==> src/rtl/cpu_pkg.sv <==
// Shared pipeline constants: datapath width, register file geometry and the
// layout of the MEM/WB writeback control field.
package cpu_pkg;
  localparam int DATA_W          = 32;
  localparam int NREGS           = 32;
  localparam int REG_ADDR_W      = 5;
  localparam int WB_REGWRITE_BIT = 1;
  localparam int WB_MEMTOREG_BIT = 0;
endpackage : cpu_pkg

==> src/rtl/wb_select.sv <==
// Writeback source mux and write-enable qualification (purely combinational).
module wb_select
  import cpu_pkg::*;
#(
  parameter int DATA_W = cpu_pkg::DATA_W
) (
  input  logic [1:0]            wb,
  input  logic [DATA_W-1:0]     read_data,
  input  logic [DATA_W-1:0]     alu_result,
  input  logic [REG_ADDR_W-1:0] write_reg,
  output logic [DATA_W-1:0]     wb_data,
  output logic [REG_ADDR_W-1:0] wb_reg,
  output logic                  wb_en
);

  logic wb_en_s;

  // Select writeback source; a write to r0 is never an effective write.
  always_comb begin
    if (wb[WB_MEMTOREG_BIT]) begin
      wb_data = read_data;
    end else begin
      wb_data = alu_result;
    end
    wb_en_s = wb[WB_REGWRITE_BIT] && (write_reg != {REG_ADDR_W{1'b0}});
    if (wb_en_s) begin
      wb_reg = write_reg;
    end else begin
      wb_reg = {REG_ADDR_W{1'b0}};
    end
  end

  assign wb_en = wb_en_s;

endmodule : wb_select

==> src/rtl/wb_regfile.sv <==
// Writeback stage plus 32x32 architectural register file with two async read ports.
// Optional same-cycle write-through on reads is enabled by macro REGFILE_BYPASS_EN.
module wb_regfile
  import cpu_pkg::*;
#(
  parameter int DATA_W = cpu_pkg::DATA_W,
  parameter int NREGS  = cpu_pkg::NREGS
) (
  input  logic                  clk,
  input  logic                  rst_n,
  input  logic [1:0]            WB_in,
  input  logic [DATA_W-1:0]     ReadData_in,
  input  logic [DATA_W-1:0]     ALUResult_in,
  input  logic [REG_ADDR_W-1:0] WriteReg_in,
  input  logic [REG_ADDR_W-1:0] ReadReg1,
  input  logic [REG_ADDR_W-1:0] ReadReg2,
  output logic [DATA_W-1:0]     ReadData1,
  output logic [DATA_W-1:0]     ReadData2,
  output logic [DATA_W-1:0]     WBData,
  output logic [REG_ADDR_W-1:0] WBReg,
  output logic                  WBEn,
  output logic [31:0]           WBCount
);

  logic [DATA_W-1:0]     regs_r [NREGS];
  logic [31:0]           wb_count_r;
  logic [DATA_W-1:0]     wb_data_s;
  logic [REG_ADDR_W-1:0] wb_reg_s;
  logic                  wb_en_s;
  logic [DATA_W-1:0]     rd1_s;
  logic [DATA_W-1:0]     rd2_s;

  wb_select #(.DATA_W(DATA_W)) u_wb_select (
    .wb        (WB_in),
    .read_data (ReadData_in),
    .alu_result(ALUResult_in),
    .write_reg (WriteReg_in),
    .wb_data   (wb_data_s),
    .wb_reg    (wb_reg_s),
    .wb_en     (wb_en_s)
  );

  // Commit the selected value; r0 is excluded because wb_en_s is never set for it.
  always_ff @(posedge clk or negedge rst_n) begin
    if (!rst_n) begin
      for (int i = 0; i < NREGS; i++) begin
        regs_r[i] <= {DATA_W{1'b0}};
      end
    end else if (wb_en_s) begin
      regs_r[WriteReg_in] <= wb_data_s;
    end
  end

  // Committed-write counter, wraps silently.
  always_ff @(posedge clk or negedge rst_n) begin
    if (!rst_n) begin
      wb_count_r <= 32'd0;
    end else if (wb_en_s) begin
      wb_count_r <= wb_count_r + 32'd1;
    end
  end

  function automatic logic [DATA_W-1:0] read_port(
    input logic [REG_ADDR_W-1:0] addr,
    input logic [DATA_W-1:0]     stored
  );
    logic [DATA_W-1:0] value;
    if (addr == {REG_ADDR_W{1'b0}}) begin
      value = {DATA_W{1'b0}};
`ifdef REGFILE_BYPASS_EN
    end else if (wb_en_s && (addr == WriteReg_in)) begin
      value = wb_data_s;
`endif
    end else begin
      value = stored;
    end
    return value;
  endfunction

  // Asynchronous read ports.
  always_comb begin
    rd1_s = read_port(ReadReg1, regs_r[ReadReg1]);
    rd2_s = read_port(ReadReg2, regs_r[ReadReg2]);
  end

  assign ReadData1 = rd1_s;
  assign ReadData2 = rd2_s;
  assign WBData    = wb_data_s;
  assign WBReg     = wb_reg_s;
  assign WBEn      = wb_en_s;
  assign WBCount   = wb_count_r;

endmodule : wb_regfile

==> config.mk <==
export PLATFORM = ihp-sg13g2
export DESIGN_NAME = wb_regfile
export DESIGN_NICKNAME = d
export VERILOG_FILES = /design/src/rtl/cpu_pkg.sv /design/src/rtl/wb_select.sv /design/src/rtl/wb_regfile.sv
export SDC_FILE = /design/constraint.sdc
export NUM_CORES = 2
export LEC_CHECK = 0
export BUFFER_PORTS_ARGS = -buffer_cell sg13g2_buf_2
export CAP_MARGIN = 20
export CORE_MARGIN = 17
export CORE_UTILIZATION = 56
export CTS_CLUSTER_SIZE = 5
export DETAILED_ROUTE_END_ITERATION = 10
export PLACE_DENSITY = 0.83
export SETUP_SLACK_MARGIN = 0.02
export SLEW_MARGIN = 40
export SYNTH_ARGS = -nofsm -noshare
export SYNTH_HDL_FRONTEND = slang
export SYNTH_SLANG_ARGS = --single-unit
==> constraint.sdc <==
create_clock -name clk -period 1.2 [get_ports clk]
set_input_delay 0.12 -clock clk [delete_from_list [all_inputs] [get_ports clk]]
set_output_delay 0.12 -clock clk [all_outputs]
set_load 0.005 [all_outputs]
==> impl_metrics.tcl <==
set metrics [dict create \
    drt_iter0_drc 9284 \
    critPathLaunch "regs_r[869]" \
    drc_errors 0 \
    ant_nets 0 \
    critPathArrivalTime_ns 1.79 \
    place.gp.congestion 0.540 \
    tightestPinTransition_ns 0.382 \
    vias 59900 \
    cts.htree.levels 5 \
    die_w_um 460 \
    power_w 0.130 \
    ff2ff_setup_slack_ns -0.05 \
    finalCriticalPeriod_ns 1.91 \
    nets 6522 \
    nFillCells 5969 \
    setup_viol 94 \
    die-area_um2 212000 \
    grt_pass1_wl_mm 509 \
    relSlewSlack 0.848 \
    grt_pass1_vias 53900 \
    layout.cells.non_filler 6455 \
    reg2reg_to "WBCount[19]" \
    cts.path.max_buffers 4 \
    coreArea_um2 180000 \
    max_freq_mhz 523 \
    cts_num_sinks 1024 \
    ios 217 \
    postLayoutCoreUtil 0.734 \
    placed_cells 6020 \
    numCtsBuffers 254 \
    syn2layout_area_growth_pct 29.9 \
    yosysWarningCount 1 \
    syn_inst 5003 \
    crit_required_ns 1.08 \
    status "complete, but fails checks" \
    r2r-start "WBCount[12]" \
    power_density_nw_per_um2 985 \
    place_ws_ns -0.647 \
    wirelength_mm 386 \
    die_h_um 460 \
    row_count 112 \
    synth_nets 5086 \
    start_util 0.565 \
    drv_fanout 1 \
    synth_cell_types 33 \
    ys_seq_area_frac 0.493 \
    post-route-period-util 1.59 \
    cts_tree "done" \
    p_leak_nw 4650 \
    rsz0062_at_grt "yes" \
    max_cap_viol_count 0 \
    drv_slew 0 \
    dp_hpwl_mm 213 \
    synth_seq_cells 1024 \
    end_kind "output port" \
    reg2regPathDepth 6 \
    synth_area_per_cell_um2 20.4 \
    start_kind "flop" \
    fin_ws_ns -0.711 \
    clk_pin_slew_worst_paths_ns 0.02 \
    grt_max_degree 17 \
    numPortBuffers 216 \
    path_class "flop to output port" \
    antenna_found_initial 0 \
    clk_latency_ns 0.43 \
    cts-root-buf "buf_16" \
    hold_viol_final 0 \
    clock_skew_ns 0.00852 \
    hp-class "input port to flop" \
    cp_max_fo 2 \
    wire_per_inst_um 59.8 \
    drive_above_1_share 0.295 \
    via_per_inst 9.27 \
    whs_ns 0.0682 \
    grt_overflow_total 0 \
    vdd_drop_max_mv 16.0 \
    grt_use_total 0.215 \
    nWellTaps 0 \
    diodes 0 \
    dr.pass1.iters 6 \
    critPathCapture "ReadData1[5]" \
    failed_checks "fanout limit, setup timing" \
    synth_area_um2 102000 \
]
[how the worst min path moves through the flow]
stage,cells past startpoint,to,start
3_3_place_gp,1,WBCount[31],WBCount[31]
2_1_floorplan,0,WBCount[0],rst_n
6_report,4,regs_r[373],ReadData_in[21]
4_1_cts,4,regs_r[250],ReadData_in[26]
3_5_place_dp,1,WBCount[28],WBCount[28]
5_1_grt,4,regs_r[833],ReadData_in[1]
[worst max-delay path, cell delays in order (launching register included)]
cell,delay (ns)
dfrbpq_2,0.19
mux2_1,0.15
a221oi_1,0.28
nor2_2,0.11
a221oi_1,0.27
buf_2,0.16
a21oi_2,0.06
buf_2,0.11
[sequential cells by signal (all words and copies together), names as in the netlist]
| register | cells |
|---|---|
| regs_r | 992 |
| WBCount | 32 |
[cells in the final DEF (no fill, tap or decap), drive strengths merged, types with 26 or more instances in the layout]
| master | Yosys | layout |
|---|---|---|
| o21ai | 221 | 221 |
| mux4 | 464 | 464 |
| dlygate4sd3 | 0 | 45 |
| and2 | 27 | 27 |
| nor2b | 67 | 67 |
| nor2 | 905 | 905 |
| nand2b | 26 | 26 |
| a221oi | 63 | 63 |
| nand2 | 305 | 305 |
| inv | 43 | 44 |
| buf | 588 | 1994 |
| dfrbpq | 1024 | 1024 |
| a21oi | 917 | 917 |
| a22oi | 86 | 86 |
| xnor2 | 28 | 28 |
| mux2 | 154 | 154 |
[power breakdown]
part / internal (W) / switching [W]
Combinational: 0.00983 / 0.0110
Clock: 0.0323 / 0.0147
Sequential: 0.0567 / 0.00576
Total: 0.0988 / 0.0315
[cell type report]
cell class | count | area (um^2) | area share
Clock buffer | 271 | 12100 | 0.0918
Clock inverter | 1 | 5.44 | 0.0000412
Inverter | 43 | 240 | 0.00181
Multi-Input combinational cell | 3348 | 44500 | 0.336
Sequential cell | 1024 | 50800 | 0.384
Timing Repair Buffer | 1768 | 24600 | 0.186
[cell families (layout without fill, tap and decap cells)]
group	after synthesis	count (layout)	share of synthesized area
AND/OR/NAND/NOR	1403	1403	0.105
AO/OA/AOI/OAI	1295	1295	0.121
flip-flops	1024	1024	0.493
buffers and inverters	631	2083	0.0767
multiplexers	618	618	0.201
XOR/XNOR	32	32	0.00456
[timing repair]
item                                    CTS  global route
hold endpoints to repair                 26            72
gates resized for setup                 415           203
pin swaps                               139           125
gates cloned                              0             0
endpoints found under the setup margin   72            90
setup buffers                            65            58
hold buffers                             22            23
[layer usage]
| layer | routed length [um] | vias up | global-route usage |
|---|---|---|---|
| Metal1 | - | 22200 | - |
| Metal2 | 155000 | 28600 | 0.508 |
| Metal3 | 140000 | 8499 | 0.288 |
| Metal4 | 85900 | 622 | 0.0905 |
| Metal5 | 5070 | - | 0.00362 |
[stage by stage]
step	setup TNS, ns	instance area (um^2)
2_1_floorplan	-0.00723	102000
3_5_place_dp	-50.74	117000
4_1_cts	-25.57	131000
3_3_place_gp	-33.33	117000
5_1_grt	-36.96	132000
6_report	-28.51	132000
[cell usage after synthesis]
cell      instances  area (um^2)
buf_8           104         2450
and2_1           27          245
nand2b_1         26          236
nor3_2            1         16.3
or2_1             5         45.4
nand2_1         304         2210
xnor2_1          28          406
a21oi_2           1         14.5
nor3_1           14          127
a221oi_1         63          914
xor2_1            4         58.1
nand2_2           1         10.9
nor2_2            1         10.9
buf_2           156         1420
nor4_2            2         43.5
and3_1            6         76.2
nor4_1            5         54.4
o21ai_1         221         2000
nor2_1          904         6560
a21oi_1         916         8310
and4_1            5         72.6
buf_4           183         2660
nand3b_1          1         12.7
buf_1           145         1050
mux2_1          154         2790
inv_1            43          234
a21o_1            8          102
mux4_1          464        17700
dfrbpq_1       1024        50200
nor2b_1          67          608
nand3_1          24          218
nand4_1          10          109
a22oi_1          86          933
Note: power is estimated with default switching activity, not from simulation.
